This design was run with modified .lib files in place of the original ASAP7 PDK's. Gate delays, capacitances and power were changed (see the excerpt below), so these are not the results of the original ASAP7. The PDK's .lef, .gds and wire RC files are unchanged.

## src/rtl/uart_tx_serializer.sv

```systemverilog
// UART transmit serializer: pops bytes over valid/ready and shifts out start/data/parity/stop.
// Define UART_TX_BREAK_EN to add the tx_break input (line break plus one mark bit on release).
module uart_tx_serializer #(
  parameter int unsigned DATA_W     = 8,
  parameter logic        IDLE_LEVEL = 1'b1
) (
  input  logic              clk,
  input  logic              reset_n,
  input  logic              cr_pbit,
  input  logic              cr_ptype,
  input  logic [1:0]        cr_sbit,
  input  logic [31:0]       cr_baud_limit,
  input  logic              cr_baud_update,
  input  logic              cr_tx_en,
`ifdef UART_TX_BREAK_EN
  input  logic              tx_break,
`endif
  input  logic [DATA_W-1:0] s_data,
  input  logic              s_valid,
  output logic              s_ready,
  output logic              tx_o,
  output logic              busy_o,
  output logic              done_o
);

  localparam int unsigned CntW = $clog2(DATA_W);

  typedef enum logic [2:0] {
    StIdle,
    StStart,
    StData,
    StParity,
    StStop
`ifdef UART_TX_BREAK_EN
    ,
    StBreak,
    StMark
`endif
  } state_e;

  state_e              state_q, state_d;
  logic [31:0]         baud_cnt_q, baud_cnt_d;
  logic [31:0]         baud_lat_q, baud_lat_d;
  logic [CntW-1:0]     bit_cnt_q, bit_cnt_d;
  logic [1:0]          stop_cnt_q, stop_cnt_d;
  logic [DATA_W-1:0]   shift_q, shift_d;
  logic                pbit_lat_q, pbit_lat_d;
  logic                par_q, par_d;
  logic [1:0]          sbit_lat_q, sbit_lat_d;
  logic                tx_q, tx_d;
  logic                done_q, done_d;

  logic                bit_end;
  logic                accept;
  logic                break_req;
  logic [1:0]          stop_max;

  // The baud limit is re-sampled on every accept, so the update strobe carries no extra information.
  logic unused_baud_update;
  assign unused_baud_update = cr_baud_update;

`ifdef UART_TX_BREAK_EN
  assign break_req = tx_break;
`else
  assign break_req = 1'b0;
`endif

  assign bit_end  = (baud_cnt_q == baud_lat_q);
  assign accept   = s_valid && s_ready;
  assign stop_max = (sbit_lat_q == 2'b00) ? 2'd0 : (sbit_lat_q == 2'b01) ? 2'd1 : 2'd2;

  // State and datapath registers.
  always_ff @(posedge clk) begin
    if (!reset_n) begin
      state_q    <= StIdle;
      baud_cnt_q <= '0;
      baud_lat_q <= '0;
      bit_cnt_q  <= '0;
      stop_cnt_q <= '0;
      shift_q    <= '0;
      pbit_lat_q <= 1'b0;
      par_q      <= 1'b0;
      sbit_lat_q <= 2'b00;
      tx_q       <= IDLE_LEVEL;
      done_q     <= 1'b0;
    end else begin
      state_q    <= state_d;
      baud_cnt_q <= baud_cnt_d;
      baud_lat_q <= baud_lat_d;
      bit_cnt_q  <= bit_cnt_d;
      stop_cnt_q <= stop_cnt_d;
      shift_q    <= shift_d;
      pbit_lat_q <= pbit_lat_d;
      par_q      <= par_d;
      sbit_lat_q <= sbit_lat_d;
      tx_q       <= tx_d;
      done_q     <= done_d;
    end
  end

  // Next-state logic.
  always_comb begin
    state_d    = state_q;
    baud_cnt_d = bit_end ? '0 : baud_cnt_q + 32'd1;
    baud_lat_d = baud_lat_q;
    bit_cnt_d  = bit_cnt_q;
    stop_cnt_d = stop_cnt_q;
    shift_d    = shift_q;
    pbit_lat_d = pbit_lat_q;
    par_d      = par_q;
    sbit_lat_d = sbit_lat_q;

    unique case (state_q)
      StIdle: begin
        baud_cnt_d = '0;
        if (accept) begin
          state_d    = StStart;
          shift_d    = s_data;
          pbit_lat_d = cr_pbit;
          par_d      = (^s_data) ^ cr_ptype;
          sbit_lat_d = cr_sbit;
          baud_lat_d = cr_baud_limit;
          bit_cnt_d  = '0;
          stop_cnt_d = '0;
        end
`ifdef UART_TX_BREAK_EN
        else if (tx_break) begin
          state_d    = StBreak;
          baud_lat_d = cr_baud_limit;
        end
`endif
      end
      StStart: begin
        if (bit_end) state_d = StData;
      end
      StData: begin
        if (bit_end) begin
          shift_d   = shift_q >> 1;
          bit_cnt_d = bit_cnt_q + CntW'(1);
          if (bit_cnt_q == CntW'(DATA_W - 1)) begin
            state_d = pbit_lat_q ? StParity : StStop;
          end
        end
      end
      StParity: begin
        if (bit_end) state_d = StStop;
      end
      StStop: begin
        if (bit_end) begin
          stop_cnt_d = stop_cnt_q + 2'd1;
          if (stop_cnt_q == stop_max) state_d = StIdle;
        end
      end
`ifdef UART_TX_BREAK_EN
      StBreak: begin
        baud_cnt_d = '0;
        if (!tx_break) state_d = StMark;
      end
      StMark: begin
        if (bit_end) state_d = StIdle;
      end
`endif
      default: state_d = StIdle;
    endcase
  end

  // Outputs; tx is computed from the next state so the pin is a plain register.
  always_comb begin
    s_ready = reset_n && (state_q == StIdle) && cr_tx_en && !break_req;
    busy_o  = state_q inside {StStart, StData, StParity, StStop};
    done_d  = (state_q == StStop) && (state_d == StIdle);
    tx_d    = IDLE_LEVEL;
    unique case (state_d)
      StIdle:   tx_d = IDLE_LEVEL;
      StStart:  tx_d = 1'b0;
      StData:   tx_d = shift_d[0];
      StParity: tx_d = par_q;
      StStop:   tx_d = IDLE_LEVEL;
`ifdef UART_TX_BREAK_EN
      StBreak:  tx_d = 1'b0;
      StMark:   tx_d = IDLE_LEVEL;
`endif
      default:  tx_d = IDLE_LEVEL;
    endcase
  end

  assign tx_o   = tx_q;
  assign done_o = done_q;

endmodule

```

## config.mk

```make
export PLATFORM = asap7
export DESIGN_NAME = uart_tx_serializer
export DESIGN_NICKNAME = d
export VERILOG_FILES = /design/src/rtl/uart_tx_serializer.sv
export SDC_FILE = /design/constraint.sdc
export NUM_CORES = 1
export LEC_CHECK = 0
export BC_NLDM_LIB_FILES = /design/modified/asap7sc7p5t_AO_RVT_FF_nldm_211120.lib /design/modified/asap7sc7p5t_INVBUF_RVT_FF_nldm_220122.lib /design/modified/asap7sc7p5t_OA_RVT_FF_nldm_211120.lib /design/modified/asap7sc7p5t_SIMPLE_RVT_FF_nldm_211120.lib /design/modified/asap7sc7p5t_SEQ_RVT_FF_nldm_220123.lib
export CORE_ASPECT_RATIO = 1.2
export CORE_MARGIN = 0.75
export CORE_UTILIZATION = 45
export CORNER = BC
export CTS_CLUSTER_SIZE = 12
export DETAILED_ROUTE_END_ITERATION = 8
export DONT_BUFFER_PORTS = 1
export GPL_TIMING_DRIVEN = 1
export SLEW_MARGIN = 20
export SYNTH_ARGS = -nofsm -noshare
export SYNTH_HDL_FRONTEND = slang
export SYNTH_SLANG_ARGS = --single-unit
```

## constraint.sdc

```tcl
# times in ps, capacitances in fF
create_clock -name clk -period 450 [get_ports clk]
set_input_delay 67.5 -clock clk [delete_from_list [all_inputs] [get_ports clk]]
set_output_delay 67.5 -clock clk [all_outputs]
set_load 0.5 [all_outputs]
```

## asap7_excerpts/config.mk

```make
# Excerpt of asap7/config.mk
# The design's config.mk overrides what is set with ?=.
export DONT_USE_CELLS          = *x1p*_ASAP7* *xp*_ASAP7*
export DONT_USE_CELLS          += SDF* ICG*
export IO_PLACER_H             ?= M4
export IO_PLACER_V             ?= M5
export PLACE_DENSITY ?= 0.60
export MIN_ROUTING_LAYER       ?= M2
export MIN_CLK_ROUTING_LAYER   ?= M4
export MAX_ROUTING_LAYER       ?= M7
```

## asap7_excerpts/tech.lef

```lef
# Excerpt of asap7/lef/asap7_tech_1x_201209.lef
LAYER M1
  TYPE ROUTING ;
  DIRECTION VERTICAL ;
  PITCH 0.036 ;
  WIDTH 0.018 ;
END M1
LAYER M2
  TYPE ROUTING ;
  DIRECTION HORIZONTAL ;
  WIDTH 0.018 ;
  PITCH 0.045 0.036 ;
END M2
LAYER M3
  TYPE ROUTING ;
  DIRECTION VERTICAL ;
  PITCH 0.036 ;
  WIDTH 0.018 ;
END M3
LAYER M4
  TYPE ROUTING ;
  DIRECTION HORIZONTAL ;
  PITCH 0.048 ;
  WIDTH 0.024 ;
END M4
LAYER M5
  TYPE ROUTING ;
  DIRECTION VERTICAL ;
  PITCH 0.048 ;
  WIDTH 0.024 ;
END M5
LAYER M6
  TYPE ROUTING ;
  DIRECTION HORIZONTAL ;
  PITCH 0.064 ;
  WIDTH 0.032 ;
END M6
LAYER M7
  TYPE ROUTING ;
  DIRECTION VERTICAL ;
  PITCH 0.064 ;
  WIDTH 0.032 ;
  TYPE ROUTING ;
  DIRECTION VERTICAL ;
END M7
# Excerpt of asap7/lef/asap7sc7p5t_28_R_1x_220121a.lef
SITE asap7sc7p5t
  CLASS CORE ;
  SIZE 0.054 BY 0.270 ;
END asap7sc7p5t
```

## asap7_excerpts/setRC.tcl

```tcl
# Excerpt of asap7/setRC.tcl
# kohm/um and fF/um, for estimates until the routed wires are extracted.
set_layer_rc -layer M2 -resistance 4.62311E-02 -capacitance 1.84542E-01
set_layer_rc -layer M3 -resistance 3.63251E-02 -capacitance 1.53955E-01
set_layer_rc -layer M4 -resistance 2.03083E-02 -capacitance 1.89434E-01
set_layer_rc -layer M5 -resistance 1.93005E-02 -capacitance 1.71593E-01
set_layer_rc -layer M6 -resistance 1.18619E-02 -capacitance 1.76146E-01
set_layer_rc -layer M7 -resistance 1.25311E-02 -capacitance 1.47030E-01
set_wire_rc -signal -resistance 3.23151E-02 -capacitance 1.73323E-01
set_wire_rc -clock -resistance 5.13971E-02 -capacitance 1.44549E-01
```

## asap7_excerpts/modified/cells.lib

```liberty
/* Modified .lib (not the original ASAP7 values) */
/* An excerpt, not the whole library; the values are the modified ones that the flow read. Cells:
   for some kinds of gate, the type with the most total area after synthesis (run 1). Some cells of
   the worst setup path after layout (run 1) are included. Delay tables are given for some arcs of
   that path, cut to the rows and columns near its slews and loads. The other tables are samples,
   cut to their first index points. All files have the units and conditions of the first. Everything
   else is left out. */
/* /design/modified/asap7sc7p5t_AO_RVT_FF_nldm_211120.lib (modified) */
library (asap7sc7p5t_AO_RVT_FF_nldm_211120) {
  delay_model : table_lookup;
  capacitive_load_unit (1,ff);
  leakage_power_unit : "1pW";
  time_unit : "1ps";
  voltage_unit : "1V";
  nom_voltage : 0.77;
  lu_table_template (delay_template_7x7_x1) {
    variable_1 : input_net_transition;
    variable_2 : total_output_net_capacitance;
  }
  cell (AO21x1_ASAP7_75t_R) {
    area : 0.08748;
    leakage_power () {
      value : 77.0942;
    }
    pin (Y) {
      direction : output;
      function : "(A1 * A2) + (B)";
      timing () {
        related_pin : "A1";
        timing_sense : positive_unate;
        timing_type : combinational;
        cell_rise (delay_template_7x7_x1) {
          index_1 ("5, 10, 20");
          index_2 ("0.72, 1.44");
          values ( \
            "19.0735, 22.5922", \
            "20.4316, 23.956", \
            "22.6802, 26.2691" \
          );
        }
      }
    }
    pin (A1) {
      direction : input;
      capacitance : 0.601408;
    }
    pin (A2) {
      direction : input;
      capacitance : 0.615148;
    }
    pin (B) {
      direction : input;
      capacitance : 0.615429;
    }
  }
}
/* /design/modified/asap7sc7p5t_INVBUF_RVT_FF_nldm_220122.lib (modified) */
library (asap7sc7p5t_INVBUF_RVT_FF_nldm_211120) {
  lu_table_template (delay_template_7x7_x1) {
    variable_1 : input_net_transition;
    variable_2 : total_output_net_capacitance;
  }
  cell (BUFx2_ASAP7_75t_R) {
    area : 0.0729;
    leakage_power () {
      value : 94.8067;
    }
    pin (Y) {
      direction : output;
      function : "A";
      timing () {
        related_pin : "A";
        timing_sense : positive_unate;
        timing_type : combinational;
        cell_rise (delay_template_7x7_x1) {
          index_1 ("5, 10, 20");
          index_2 ("1.44, 2.88, 5.76");
          values ( \
            "20.2761, 23.9304, 30.4101", \
            "22.7125, 26.3574, 32.8411", \
            "27.0302, 30.6523, 37.1196" \
          );
        }
      }
    }
    pin (A) {
      direction : input;
      capacitance : 0.594353;
    }
  }
  cell (INVx1_ASAP7_75t_R) {
    area : 0.04374;
    leakage_power () {
      value : 24.7883;
    }
    pin (Y) {
      direction : output;
      function : "!A";
      timing () {
        related_pin : "A";
        timing_sense : negative_unate;
        timing_type : combinational;
        cell_rise (delay_template_7x7_x1) {
          index_1 ("5, 10");
          index_2 ("0.72, 1.44");
          values ( \
            "5.50842, 7.60293", \
            "7.07598, 9.38648" \
          );
        }
      }
    }
    pin (A) {
      direction : input;
      capacitance : 0.526461;
    }
  }
}
/* /design/modified/asap7sc7p5t_OA_RVT_FF_nldm_211120.lib (modified) */
library (asap7sc7p5t_OA_RVT_FF_nldm_211120) {
  lu_table_template (delay_template_7x7_x1) {
    variable_1 : input_net_transition;
    variable_2 : total_output_net_capacitance;
  }
  power_lut_template (power_template_7x7_x1) {
    variable_1 : input_transition_time;
    variable_2 : total_output_net_capacitance;
  }
  cell (OA211x2_ASAP7_75t_R) {
    area : 0.11664;
    leakage_power () {
      value : 117.561;
    }
    pin (Y) {
      direction : output;
      function : "(A1 * B * C) + (A2 * B * C)";
      timing () {
        related_pin : "A1";
        timing_sense : positive_unate;
        timing_type : combinational;
        cell_rise (delay_template_7x7_x1) {
          index_1 ("5, 10, 20");
          index_2 ("1.44, 2.88");
          values ( \
            "26.1347, 30.0287", \
            "28.0512, 31.8161", \
            "31.7413, 35.5976" \
          );
        }
      }
      internal_power () {
        related_pin : "C";
        when : "(!A1 * A2 * B)";
        rise_power (power_template_7x7_x1) {
          index_1 ("5, 10");
          index_2 ("1.44, 2.88, 5.76");
          values ( \
            "0.20559, 0.210965, 0.219237", \
            "0.203684, 0.208876, 0.21722" \
          );
        }
      }
    }
    pin (A1) {
      direction : input;
      capacitance : 0.416698;
    }
    pin (A2) {
      direction : input;
      capacitance : 0.439223;
    }
    pin (B) {
      direction : input;
      capacitance : 0.336503;
    }
    pin (C) {
      direction : input;
      capacitance : 0.344391;
    }
  }
}
/* /design/modified/asap7sc7p5t_SIMPLE_RVT_FF_nldm_211120.lib (modified) */
library (asap7sc7p5t_SIMPLE_RVT_FF_nldm_250407) {
  lu_table_template (delay_template_7x7) {
    variable_1 : input_net_transition;
    variable_2 : total_output_net_capacitance;
  }
  power_lut_template (power_template_7x7) {
    variable_1 : input_transition_time;
    variable_2 : total_output_net_capacitance;
  }
  cell (AND2x4_ASAP7_75t_R) {
    area : 0.1458;
    pin (Y) {
      direction : output;
      function : "(A * B)";
      timing () {
        related_pin : "B";
        timing_sense : positive_unate;
        timing_type : combinational;
        cell_rise (delay_template_7x7) {
          index_1 ("10, 20");
          index_2 ("2.88, 5.76, 11.52");
          values ( \
            "24.655, 28.6175, 35.4793", \
            "28.7544, 32.7402, 39.5997" \
          );
        }
      }
    }
    pin (A) {
      direction : input;
      capacitance : 0.947764;
    }
    pin (B) {
      direction : input;
      capacitance : 0.913332;
    }
  }
  cell (AND3x1_ASAP7_75t_R) {
    area : 0.08748;
    cell_leakage_power : 83.1822;
    leakage_power () {
      value : 83.1822;
    }
    pin (Y) {
      direction : output;
      function : "(A * B * C)";
    }
    pin (A) {
      direction : input;
      capacitance : 0.54879;
    }
    pin (B) {
      direction : input;
      capacitance : 0.514455;
    }
    pin (C) {
      direction : input;
      capacitance : 0.54215;
    }
  }
  cell (NAND2x1_ASAP7_75t_R) {
    area : 0.08748;
    cell_leakage_power : 56.9578;
    leakage_power () {
      value : 56.9578;
    }
    pin (Y) {
      direction : output;
      function : "(!A) + (!B)";
      timing () {
        related_pin : "A";
        timing_sense : negative_unate;
        timing_type : combinational;
        cell_rise (delay_template_7x7) {
          index_1 ("5, 10");
          index_2 ("0.72, 1.44");
          values ( \
            "8.22024, 10.3426", \
            "9.95762, 12.0927" \
          );
        }
      }
    }
    pin (A) {
      direction : input;
      capacitance : 0.809235;
    }
    pin (B) {
      direction : input;
      capacitance : 0.810412;
    }
  }
  cell (NOR2x1_ASAP7_75t_R) {
    area : 0.08748;
    cell_leakage_power : 46.3316;
    leakage_power () {
      value : 46.3316;
    }
    pin (Y) {
      direction : output;
      function : "(!A * !B)";
      timing () {
        related_pin : "A";
        timing_sense : negative_unate;
        timing_type : combinational;
        cell_rise (delay_template_7x7) {
          index_1 ("5, 10, 20");
          index_2 ("0.72, 1.44");
          values ( \
            "12.9051, 16.4981", \
            "15.2232, 18.9308", \
            "18.2095, 22.6301" \
          );
        }
      }
    }
    pin (A) {
      direction : input;
      capacitance : 0.871552;
    }
    pin (B) {
      direction : input;
      capacitance : 0.883352;
    }
  }
  cell (OR3x1_ASAP7_75t_R) {
    area : 0.08748;
    cell_leakage_power : 55.3331;
    leakage_power () {
      value : 55.3331;
    }
    pin (Y) {
      direction : output;
      function : "(A) + (B) + (C)";
    }
    pin (A) {
      direction : input;
      capacitance : 0.627547;
    }
    pin (B) {
      direction : input;
      capacitance : 0.58866;
    }
    pin (C) {
      direction : input;
      capacitance : 0.620417;
    }
  }
  cell (OR3x2_ASAP7_75t_R) {
    area : 0.10206;
    pin (Y) {
      direction : output;
      function : "(A) + (B) + (C)";
      timing () {
        related_pin : "A";
        timing_sense : positive_unate;
        timing_type : combinational;
        cell_fall (delay_template_7x7) {
          index_1 ("20, 40");
          index_2 ("1.44, 2.88");
          values ( \
            "37.2615, 41.2998", \
            "44.8768, 48.9919" \
          );
        }
      }
    }
    pin (A) {
      direction : input;
      capacitance : 0.628388;
    }
    pin (B) {
      direction : input;
      capacitance : 0.588609;
    }
    pin (C) {
      direction : input;
      capacitance : 0.617672;
    }
  }
  cell (OR4x2_ASAP7_75t_R) {
    area : 0.11664;
    pin (Y) {
      direction : output;
      function : "(A) + (B) + (C) + (D)";
      timing () {
        related_pin : "C";
        timing_sense : positive_unate;
        timing_type : combinational;
        cell_fall (delay_template_7x7) {
          index_1 ("10, 20, 40");
          index_2 ("1.44, 2.88, 5.76");
          values ( \
            "44.5392, 49.0929, 56.3834", \
            "46.9431, 51.4949, 58.7855", \
            "51.6372, 56.1981, 63.5005" \
          );
        }
      }
    }
    pin (A) {
      direction : input;
      capacitance : 0.630675;
    }
    pin (B) {
      direction : input;
      capacitance : 0.589411;
    }
    pin (C) {
      direction : input;
      capacitance : 0.587216;
    }
    pin (D) {
      direction : input;
      capacitance : 0.604526;
    }
  }
  cell (OR5x1_ASAP7_75t_R) {
    area : 0.11664;
    pin (Y) {
      direction : output;
      function : "(A) + (B) + (C) + (D) + (E)";
      timing () {
        related_pin : "E";
        timing_sense : positive_unate;
        timing_type : combinational;
        cell_fall (delay_template_7x7) {
          index_1 ("20, 40");
          index_2 ("1.44, 2.88, 5.76");
          values ( \
            "51.3855, 58.5514, 70.3411", \
            "54.7111, 61.8843, 73.718" \
          );
        }
      }
    }
    pin (A) {
      direction : input;
      capacitance : 0.544646;
    }
    pin (B) {
      direction : input;
      capacitance : 0.501579;
    }
    pin (C) {
      direction : input;
      capacitance : 0.499655;
    }
    pin (D) {
      direction : input;
      capacitance : 0.500045;
    }
    pin (E) {
      direction : input;
      capacitance : 0.539183;
    }
  }
  cell (XOR2x2_ASAP7_75t_R) {
    area : 0.16038;
    cell_leakage_power : 159.297;
    leakage_power () {
      value : 159.297;
    }
    pin (Y) {
      direction : output;
      function : "(A * !B) + (!A * B)";
      timing () {
        related_pin : "B";
        timing_sense : non_unate;
        timing_type : combinational;
        cell_rise (delay_template_7x7) {
          index_1 ("10, 20, 40, 80");
          index_2 ("1.44, 2.88, 5.76");
          values ( \
            "44.4362, 49.0312, 56.8521", \
            "49.6165, 54.2075, 62.0324", \
            "57.3669, 61.9374, 69.7522", \
            "68.6649, 73.2415, 81.0712" \
          );
        }
      }
      internal_power () {
        related_pin : "B";
        rise_power (power_template_7x7) {
          index_1 ("5, 10");
          index_2 ("1.44, 2.88");
          values ( \
            "1.60149, 1.61822", \
            "1.58633, 1.60644" \
          );
        }
      }
    }
    pin (A) {
      direction : input;
      capacitance : 0.786703;
    }
    pin (B) {
      direction : input;
      capacitance : 0.854575;
    }
  }
}
/* /design/modified/asap7sc7p5t_SEQ_RVT_FF_nldm_220123.lib (modified) */
library (asap7sc7p5t_SEQ_RVT_FF_nldm_220123) {
  lu_table_template (delay_template_7x7) {
    variable_1 : input_net_transition;
    variable_2 : total_output_net_capacitance;
  }
  power_lut_template (passive_power_template_7x1) {
    variable_1 : input_transition_time;
  }
  cell (DFFHQNx1_ASAP7_75t_R) {
    area : 0.2916;
    leakage_power () {
      value : 203.442;
    }
    pin (QN) {
      direction : output;
      function : "IQN";
      timing () {
        related_pin : "CLK";
        timing_sense : non_unate;
        timing_type : rising_edge;
        cell_fall (delay_template_7x7) {
          index_1 ("10, 20, 40, 80");
          index_2 ("1.44, 2.88, 5.76");
          values ( \
            "59.3342, 68.5211, 82.6069", \
            "63.6526, 72.8298, 86.9202", \
            "69.8873, 79.0624, 93.1525", \
            "78.1138, 87.2838, 101.387" \
          );
        }
      }
    }
    pin (CLK) {
      direction : input;
      capacitance : 0.349747;
      internal_power () {
        when : "(!D * !QN)";
        fall_power (passive_power_template_7x1) {
          index_1 ("5, 10, 20");
          values ( \
            "0.737237, 0.731286, 0.72599" \
          );
        }
      }
    }
    pin (D) {
      direction : input;
      capacitance : 0.416305;
    }
    ff (IQN,IQNN) {
      clocked_on : "CLK";
      next_state : "!D";
    }
  }
}
```

(results with the modified .lib)
* Cells and area after synthesis (run 1), for the excerpt's cell types
** Cells by type
- DFFHQNx1 :: count 86, area 25.078 µm²
- XOR2x2 :: count 33, area 5.293 µm²
- OA211x2 :: count 39, area 4.549 µm²
- BUFx2 :: count 58, area 4.228 µm²
- NAND2x1 :: count 48, area 4.199 µm²
- AND3x1 :: count 29, area 2.537 µm²
- OR3x1 :: count 17, area 1.487 µm²
- INVx1 :: count 29, area 1.268 µm²
- NOR2x1 :: count 12, area 1.050 µm²
- AO21x1 :: count 8, area 0.700 µm²
- OR5x1 :: count 5, area 0.583 µm²
- OR4x2 :: count 3, area 0.350 µm²
- AND2x4 :: count 1, area 0.146 µm²
- OR3x2 :: count 1, area 0.102 µm²
- other types (22) :: count 106, area 12.437 µm²
- all cells :: count 475, area 64.006 µm²

* Slew, load and delay along the final worst setup path (run 1)
Loads are pin plus wire capacitance. Wire resistance can move a delay away from a plain table lookup.
** Start of the path
- Path kind :: register to register
- Launch clock arrival :: 75.5 ps
** Arc by arc
- DFFHQNx1 :: pins CLK -> QN, transitions rise -> fall, wire delay to the input 0.0 ps, input transition 23.2 ps, fanout 4, load capacitance 3.52 fF, cell delay 76.8 ps
- OR5x1 :: pins C -> Y, transitions fall -> fall, wire delay to the input 0.3 ps, input transition 45.3 ps, fanout 5, load capacitance 3.80 fF, cell delay 66.0 ps
- OR4x2 :: pins D -> Y, transitions fall -> fall, wire delay to the input 0.2 ps, input transition 39.5 ps, fanout 6, load capacitance 4.63 fF, cell delay 59.3 ps
- OR3x2 :: pins A -> Y, transitions fall -> fall, wire delay to the input 0.7 ps, input transition 30.7 ps, fanout 2, load capacitance 1.52 fF, cell delay 41.5 ps
- OR4x2 :: pins C -> Y, transitions fall -> fall, wire delay to the input 0.1 ps, input transition 14.6 ps, fanout 5, load capacitance 3.79 fF, cell delay 52.3 ps
- OR5x1 :: pins E -> Y, transitions fall -> fall, wire delay to the input 0.3 ps, input transition 26.6 ps, fanout 2, load capacitance 1.59 fF, cell delay 53.2 ps
- XOR2x2 :: pins B -> Y, transitions fall -> rise, wire delay to the input 0.1 ps, input transition 23.2 ps, fanout 1, load capacitance 1.12 fF, cell delay 49.8 ps
- AND2x4 :: pins B -> Y, transitions rise -> rise, wire delay to the input 0.1 ps, input transition 14.3 ps, fanout 1, load capacitance 0.51 fF, cell delay 23.1 ps
** End of the path
- Arrival time :: 499.6 ps
- Data required time :: 515.7 ps
- Slack :: 16.1 ps

(results with the modified .lib)
==> results.toml, run 1 <==
[clock_tree]
clockBufferDepth = 2
numCtsBuffers = 9
clkTransAtPathRegs_ps = 25
postCtsSetupRepairBufs = 0
cts_root_buf = "BUFx4"
clock_latency_ps = 78
cts_max_level = 3
cts_resized = 0
cts_sinks = 86
cts_hold_buf = 40
cts_tree = "built"

[route]
drt_iter0_drc = 90
first_pass_iters = 3
routed_via_density = 6.88
drc = 0
ant_nets = 0
wire_per_inst_um = 2.06
via_count = 4011
drt-total-wl_um = 1200

[finish]
n_antenna_cell = 0
regArea_sq_um = 25.1
multi_input_area_sq_um = 33.4
nNetsFinal = 531
fin_area_sq_um = 68.5
drive_above_1_share_pct = 42.1
fill_cells = 715
syn_to_final_growth_pct = 6.99
final_cells = 583

[timing]
slew_headroom_pct = 65.9
worst_pin_slew_ps = 109
period_minus_slack_ps = 434
rsz0062_at_grt = "no"
hold_violations = 0
fmax_ghz = 2.30
skew_ps = 4.90
fin_crit_sh_pct = 96.4
setup-tns-final_ps = 0
timing.final.max_slew_violations = 0
setup_violations = 0

[min_path]
hold_end = "shift_q[7]"
min_from = "s_data[7]"
hp-class = "in -> reg"
hold_depth = 2

[yosys]
synth_ff_type = "DFFHQNx1"
synth_nets = 524
ys_ff_latch = 86
syn_avg_cell_area_sq_um = 0.135
synth_warnings = 1
syn_inst = 475
syn_area_sq_um = 64.0
async_flop_share_pct = 0
yosysUniqueCellTypes = 36
ys_seq_area_share_pct = 39.2

[floorplanning]
initial_utilization_pct = 45.5
ios = 53
die_h_um = 14.6
core_area_sq_um = 141
chipWidth_um = 12.4
rows = 48
dieArea_sq_um = 180

[grt]
grt_max_degree = 41
grt_util_all_layers_pct = 8.36
grt_pass1_vias = 3927
grt_pass1_wl_um = 1880
grt-ovfl-total = 0

[placement]
dp_cells = 525
gp_congestion = 0.543
dpl.hpwl_um = 839
io_buffer_count = 0
dpl_cell_area_sq_um = 63.8

[setup_path]
cp.required_ps = 516
reg2reg_slack_ps = 16
cp.arrival_ps = 500
crit_path_end_kind = "flop"
critPathKind = "reg -> reg"
worstReg2RegEnd = "baud_cnt_q[31]"
reg2reg_from = "baud_cnt_q[2]"
rr_worst_depth = 7
cp_max_fo = 6
cp-start-kind = "flop"

[power]
vdd_drop_max_uv = 3270
cellPowerDensity_mw_per_mm2 = 8400
totalPowerFinal_uw = 576
leakage_nw = 49.5

[status]
status = "complete, no violations"

[run]
maxCapViolations = 0
==> worst max-delay path, cell delays in order, from the launching register on <==
cell and delay [ps]:
DFFHQNx1 77, OR5x1 66, OR4x2 59, OR3x2 42, OR4x2 52, OR5x1 53
XOR2x2 50, AND2x4 23
==> worst max path at each step <==
stage	from	to	slack (ps)
after CTS	baud_cnt_q[2]	baud_cnt_q[31]	14
after detailed placement	baud_cnt_q[2]	baud_cnt_q[31]	11
final	baud_cnt_q[2]	baud_cnt_q[31]	16
after floorplan	baud_cnt_q[0]	baud_cnt_q[31]	13
after global routing	baud_cnt_q[2]	baud_cnt_q[31]	4
after global placement	baud_cnt_q[2]	baud_cnt_q[31]	15
==> power breakdown <==
| group | switching [mW] | internal, mW |
|---|---|---|
| Sequential | 0.00700 | 0.305 |
| Combinational | 0.0392 | 0.0589 |
| Clock | 0.0803 | 0.0851 |
| Total | 0.127 | 0.449 |
==> Yosys cell counts (6+ instances only) <==
cell | n | area share [%]
XNOR2x2 | 9 | 2.3
NAND2x1 | 48 | 6.6
INVx1 | 29 | 2.0
OR3x1 | 17 | 2.3
BUFx2 | 58 | 6.6
OA21x2 | 20 | 3.2
OR4x1 | 10 | 1.6
OAI21x1 | 11 | 2.0
OA211x2 | 39 | 7.1
AND3x1 | 29 | 4.0
AO32x1 | 6 | 1.1
AO21x1 | 8 | 1.1
NOR2x1 | 12 | 1.6
XOR2x2 | 33 | 8.3
AND2x2 | 12 | 1.6
DFFHQNx1 | 86 | 39
==> layout by cell type (no fill, tap or decap), types with 6 or more instances in the layout <==
cell type and count:
OA21x2 20, OR3x1 17, AND3x1 29, AO32x1 6, OA211x2 39, DFFHQNx1 86, OAI21x1 11, NAND2x1 47
BUFx3 13, BUFx4 9, XNOR2x2 9, XOR2x2 33, AND2x2 12, AO21x1 8, NOR2x1 12, OR4x1 10
INVx1 29, BUFx2 42
==> through the flow <==
step                      hold WS, ps  util (%)  setup WS, ps
after global placement           69.2      45.4          15.0
after CTS                       0.945      48.6          14.4
after detailed placement         70.0      45.4          11.0
after global routing            0.763      48.7          4.45
final                            5.29      48.7          16.1
after floorplan                  68.3         -          13.1
==> per-layer routing <==
metal  vias to the layer above  GRT usage [%]  wire [um]
M1                        1629              -          -
M2                        2150           18.3        474
M3                         183           17.2        612
M4                          49           2.00         74
M5                           0           3.11         38
M6                           0              0          0
M7                           -              0          0
==> area by class of cell <==
type	instances	share of cell area, %
multi-input combinational	301	48.8
sequential	86	36.6
timing repair buffer	55	6.30
tap	96	4.09
clock buffer	12	1.94
inverter	29	1.85
clock inverter	4	0.426
==> registers in the layout, summed over array words and instances (netlist names) <==
name and flops:
stop_cnt_q 2, state_q 3, baud_lat_q 32, done_o 1, bit_cnt_q 3, baud_cnt_q 32
tx_o 1, pbit_lat_q 1, sbit_lat_q 2, shift_q 8, par_q 1
==> logic make-up after synthesis <==
logic type | count (synthesis) | share of synthesized area (%)
and+or+nand+nor | 159 | 23.2
xor gates and xnor gates | 43 | 10.8
buffers and inverters | 88 | 8.72
AOI/OAI and AO/OA | 99 | 18.1
DFF | 86 | 39.2
Power figures use the tool's default switching activity.
==> inputs of run 2 (changes only) <==
--- a/config.mk
+++ b/config.mk
@@ -8,7 +8,7 @@
 export BC_NLDM_LIB_FILES = /design/modified/asap7sc7p5t_AO_RVT_FF_nldm_211120.lib /design/modified/asap7sc7p5t_INVBUF_RVT_FF_nldm_220122.lib /design/modified/asap7sc7p5t_OA_RVT_FF_nldm_211120.lib /design/modified/asap7sc7p5t_SIMPLE_RVT_FF_nldm_211120.lib /design/modified/asap7sc7p5t_SEQ_RVT_FF_nldm_220123.lib
 export CORE_ASPECT_RATIO = 1.2
 export CORE_MARGIN = 0.75
-export CORE_UTILIZATION = 45
+export CORE_UTILIZATION = 40
 export CORNER = BC
 export CTS_CLUSTER_SIZE = 12
 export DETAILED_ROUTE_END_ITERATION = 8
(results with the modified .lib)
==> run 2 against run 1 <==
Sequential share of layout area grew 0.086 points; sequential power is essentially flat; die area grew 11%; register-to-register slack gained 8 ps; combinational power shrank 2%; clock power shrank 16%; count of clock-buffer cells in the layout shrank 1; cell count grew 0.69%; routed wire length shrank 1.6%; flip-flop and latch count is the same; critical endpoint unchanged; largest cell class unchanged; largest power group unchanged.
==> results.toml, run 2 (synthesis gave the netlist of run 1 again) <==
[status]
status = "complete, no violations"

[timing]
setup-tns-final_ps = 0
fmax_ghz = 2.35
timing.final.max_slew_violations = 0
fin_crit_sh_pct = 94.7
hold_violations = 0
period_minus_slack_ps = 426
worst_pin_slew_ps = 121
slew_headroom_pct = 62.1
rsz0062_at_grt = "no"
setup_violations = 0
skew_ps = 5.63
setup_ws_ps = 23.8

[route]
dr_wl_m4_um = 85
drt-m2-wl_um = 454
drt_iter0_drc = 45
drc = 0
ant_nets = 0
drt-total-wl_um = 1180
first_pass_iters = 4
wire_per_inst_um = 2.01
routed_via_density = 6.89
via_count = 4044
dr_wl_m3_um = 607

[finish]
nNetsFinal = 532
n_antenna_cell = 0
final_cells = 587
largest_registers = "baud_cnt_q: 32 flops, baud_lat_q: 32 flops, shift_q: 8 flops"
fill_cells = 780
syn_to_final_growth_pct = 6.74
final_cell_mix = "86 x DFFHQNx1, 47 x NAND2x1, 39 x OA211x2, 39 x BUFx2, 33 x XOR2x2"
final_util_pct = 43.1
layout_commonest_cell = "DFFHQNx1"
drive_above_1_share_pct = 41.6

[placement]
gp_congestion = 0.557
io_buffer_count = 0
place_ws_ps = 18.3
dp_cells = 535
dpl.hpwl_um = 853

[run]
maxCapViolations = 0

[floorplanning]
initial_utilization_pct = 40.4
dieArea_sq_um = 200
ios = 53
rows = 51
core_area_sq_um = 158
die_h_um = 15.4
chipWidth_um = 13.0

[setup_path]
cp.arrival_ps = 493
cp_max_fo = 7
critPathBufInv = 0
critical_path.cell_chain = "OR5x1 > OR4x2 > OR3x2 > OR4x2 > OR5x1 > XOR2x2 > AND2x4"
critPathKind = "reg -> reg"
slowest_delay_ps = 83
rr_worst_depth = 7
crit_family = "simple AND/OR/NAND/NOR gates"
worstReg2RegEnd = "baud_cnt_q[31]"
crit_path_end_kind = "flop"
reg2reg_slack_ps = 24
cp.required_ps = 517
cp-start-kind = "flop"
reg2reg_from = "baud_cnt_q[0]"
slowest_stage = "DFFHQNx1"

[clock_tree]
cts_sinks = 86
clockBufferDepth = 2
cts_tree = "built"
cts_max_level = 3
postCtsSetupRepairBufs = 0
clkTransAtPathRegs_ps = 25
numCtsBuffers = 9
clock_latency_ps = 78
cts_root_buf = "BUFx4"

[grt]
grt_pass1_vias = 3833
grt_util_all_layers_pct = 7.46
grt_max_degree = 44
grt_pass1_wl_um = 1840
grt-ovfl-total = 0

[power]
internal-power_uw = 429
p_comb_share_pct = 17.6
power_frac_clock_pct = 25.3
totalPowerFinal_uw = 547
swShare_pct = 21.6
netSwitchingPower_uw = 118
pwr-share-seq_pct = 57.1
vdd_drop_max_uv = 1600
cellPowerDensity_mw_per_mm2 = 8000
leakage_nw = 49.5

[min_path]
hold_end = "shift_q[4]"
hp-class = "in -> reg"
hold_depth = 2
min_from = "s_data[4]"
## run 2: cell count changes in the layout (fill, tap and decap cells not counted)
cell    change
BUFx6f      -1
BUFx3       +5
INVx2       -2
BUFx2       -3
INVx4       -2
INVx3       +1
INVx1       +1
BUFx12      -1
## run 2: timing repair
action / 4_1_cts / 5_1_grt
endpoints found under the hold margin: 51 / 3
hold buffers: 36 / 3
resized for setup: 0 / 0
## run 2: power groups by stage
stage                     logic [mW]  clock network, mW  registers, mW
final                         0.0964              0.138          0.312
after floorplan               0.0894                  0          0.323
after global placement        0.0869                  0          0.324
after global routing           0.100              0.150          0.313
after detailed placement      0.0871                  0          0.324
after CTS                     0.0958              0.141          0.313
## run 2: layer usage
layer,GRT usage (%),vias up,share of wire (%)
M1,-,1627,-
M2,15.8,2194,38
M3,15.6,179,51
M4,2.58,44,7.2
M5,2.23,0,2.8
M6,0,0,0
M7,0,-,0
## run 2: layout make-up
cell class	count	area, sq um	area share, %
Clock buffer	11	1.09	1.60
Clock inverter	2	0.117	0.171
Inverter	29	1.27	1.86
Multi-Input combinational cell	301	33.4	48.9
Sequential cell	86	25.1	36.7
Tap cell	102	2.97	4.35
Timing Repair Buffer	56	4.39	6.42
## run 2: worst max path at each step
stage,startpoint,end,cells after the start
6_report,baud_cnt_q[0],baud_cnt_q[31],7
5_1_grt,baud_cnt_q[0],baud_cnt_q[31],7
4_1_cts,baud_cnt_q[0],baud_cnt_q[31],7
3_5_place_dp,baud_cnt_q[0],baud_cnt_q[31],7
3_3_place_gp,baud_cnt_q[0],baud_cnt_q[31],7
2_1_floorplan,baud_cnt_q[0],baud_cnt_q[31],7
## run 2: metrics by stage
step | hold WS [ps] | instance area [sq um]
floorplan | 68.3 | 64.0
global placement | 68.9 | 64.3
detailed placement | 69.1 | 64.3
CTS | 0.154 | 68.1
global route | 0.975 | 68.3
finish | 6.29 | 68.3
==> inputs of run 3 (changes only) <==
--- a/config.mk
+++ b/config.mk
@@ -6,7 +6,6 @@
 export NUM_CORES = 1
 export LEC_CHECK = 0
 export BC_NLDM_LIB_FILES = /design/modified/asap7sc7p5t_AO_RVT_FF_nldm_211120.lib /design/modified/asap7sc7p5t_INVBUF_RVT_FF_nldm_220122.lib /design/modified/asap7sc7p5t_OA_RVT_FF_nldm_211120.lib /design/modified/asap7sc7p5t_SIMPLE_RVT_FF_nldm_211120.lib /design/modified/asap7sc7p5t_SEQ_RVT_FF_nldm_220123.lib
-export CORE_ASPECT_RATIO = 1.2
 export CORE_MARGIN = 0.75
 export CORE_UTILIZATION = 40
 export CORNER = BC
(results with the modified .lib)
==> run 3 against run 2 <==
First-iteration DRC count is 93% higher; register-to-register slack better by 4 ps; routed wire length is 0.25% higher; cell count is 1.7% lower; sequential power hardly changed; clock skew is 0.42 ps lower; critical endpoint is now state_q[2]; utilization is 0.48 points higher; worst hold slack worse by 1.5 ps; fmax is 0.92% higher; sequential share of layout area is 0.070 points lower.
==> results.toml, run 3 (synthesis gave the netlist of run 1 again) <==
[grt]
grt_util_all_layers_pct = 7.63
grt_pass1_wl_um = 1880
grt_pass1_vias = 3902
grt-ovfl-total = 0
grt_max_degree = 46

[setup_path]
crit_top_cell = "OR4x1"
cp.arrival_ps = 481
cp.required_ps = 509
critPathBufInv = 1
crit_path_end_kind = "flop"
slowest_delay_ps = 84
slowest_stage = "DFFHQNx1"
crit_family = "simple AND/OR/NAND/NOR gates"
rr_worst_depth = 8
critPathKind = "reg -> reg"
cp_max_fo = 6
cp-start-kind = "flop"
path_depth = 8
critical_path.cell_chain = "XOR2x2 > OR4x1 > OR5x1 > OR3x1 > BUFx3 > OR4x1 > OA211x2 > AOI211x1"

[floorplanning]
dieArea_sq_um = 200
rows = 46
initial_utilization_pct = 40.8
die_h_um = 14.1
ios = 53
core_area_sq_um = 157
chipWidth_um = 14.1

[clock_tree]
clock_latency_ps = 78
cts_sinks = 86
clkTransAtPathRegs_ps = 24
cts_root_buf = "BUFx4"
cts_tree = "built"
clockBufferDepth = 2
cts_resized = 0
cts_max_level = 3
numCtsBuffers = 9

[route]
first_pass_iters = 3
drc = 0
drt_iter0_drc = 87
via_count = 4042
routed_via_density = 7.01
drt-total-wl_um = 1180
ant_nets = 0
wire_per_inst_um = 2.05

[min_path]
hold_depth = 1
hp-class = "in -> reg"

[finish]
n_antenna_cell = 0
fill_cells = 789
final_cell_mix = "86 x DFFHQNx1, 47 x NAND2x1, 39 x OA211x2, 39 x BUFx2, 33 x XOR2x2"
final_util_pct = 43.6
drive_above_1_share_pct = 41.9
largest_registers = "baud_cnt_q: 32 flops, baud_lat_q: 32 flops, shift_q: 8 flops"
layout_commonest_cell = "DFFHQNx1"
nNetsFinal = 529
syn_to_final_growth_pct = 6.95

[timing]
setup-tns-final_ps = 0
skew_ps = 5.21
timing.final.max_slew_violations = 0
period_minus_slack_ps = 422
hold_violations = 0
rsz0062_at_grt = "no"
fmax_ghz = 2.37
worst_pin_slew_ps = 83.4
slew_headroom_pct = 73.9
fin_crit_sh_pct = 93.8
setup_violations = 0

[placement]
dpl.hpwl_um = 832
gp_congestion = 0.551
io_buffer_count = 0

[power]
cellPowerDensity_mw_per_mm2 = 8620
vdd_drop_max_uv = 1900
leakage_nw = 49.8

[status]
status = "complete, no violations"

[run]
maxCapViolations = 0
[run 3: metrics by stage]
step | total power, mW | cells | hold slack, ps | cell area [sq um] | worst slack [ps]
2_1_floorplan | 0.412 | 475 | 68.3 | 64.0 | 13.1
3_3_place_gp | 0.411 | 522 | 69.2 | 63.8 | 34.7
3_5_place_dp | 0.411 | 522 | 69.3 | 63.8 | 32.6
4_1_cts | 0.594 | 577 | 1.18 | 68.5 | 27.1
5_1_grt | 0.607 | 577 | 0.250 | 68.5 | 16.6
6_report | 0.590 | 577 | 4.78 | 68.5 | 27.7
[run 3: final timing paths]
| path | start | to | slack [ps] |
|---|---|---|---|
| max | baud_cnt_q[0] | state_q[2] | 28 |
| min | reset_n | bit_cnt_q[2] | 5 |
| max reg2reg | baud_cnt_q[0] | state_q[2] | 28 |
| min reg2reg | baud_cnt_q[24] | baud_cnt_q[24] | 73 |
[run 3: routing by layer]
metal | wire length (um) | global-route usage, % | part of all wire (%) | vias up
M7 | 0 | 0 | 0 | -
M6 | 0 | 0 | 0 | 0
M5 | 31 | 2.24 | 2.6 | 0
M4 | 76 | 2.55 | 6.4 | 41
M3 | 595 | 15.6 | 50 | 187
M2 | 479 | 16.7 | 40 | 2190
M1 | - | - | - | 1624
[run 3: power by group]
part | switching (mW) | internal, mW
combinational | 0.0385 | 0.0583
sequential | 0.00736 | 0.305
clock | 0.0790 | 0.102
[run 3: cell type report]
cell class	count	area, sq um	share of cell area, %
repair buffers	53	4.24	6.20
flip-flops and latches	86	25.1	36.6
clock buffers	13	1.56	2.28
multi-input cells	301	33.4	48.8
clock inverters	3	0.219	0.319
well taps	92	2.68	3.92
inverters	29	1.27	1.85
[run 3: timing repair]
item                      CTS  global route
hold endpoints to repair   50             0
hold buffers               39             0
setup buffers               0             0
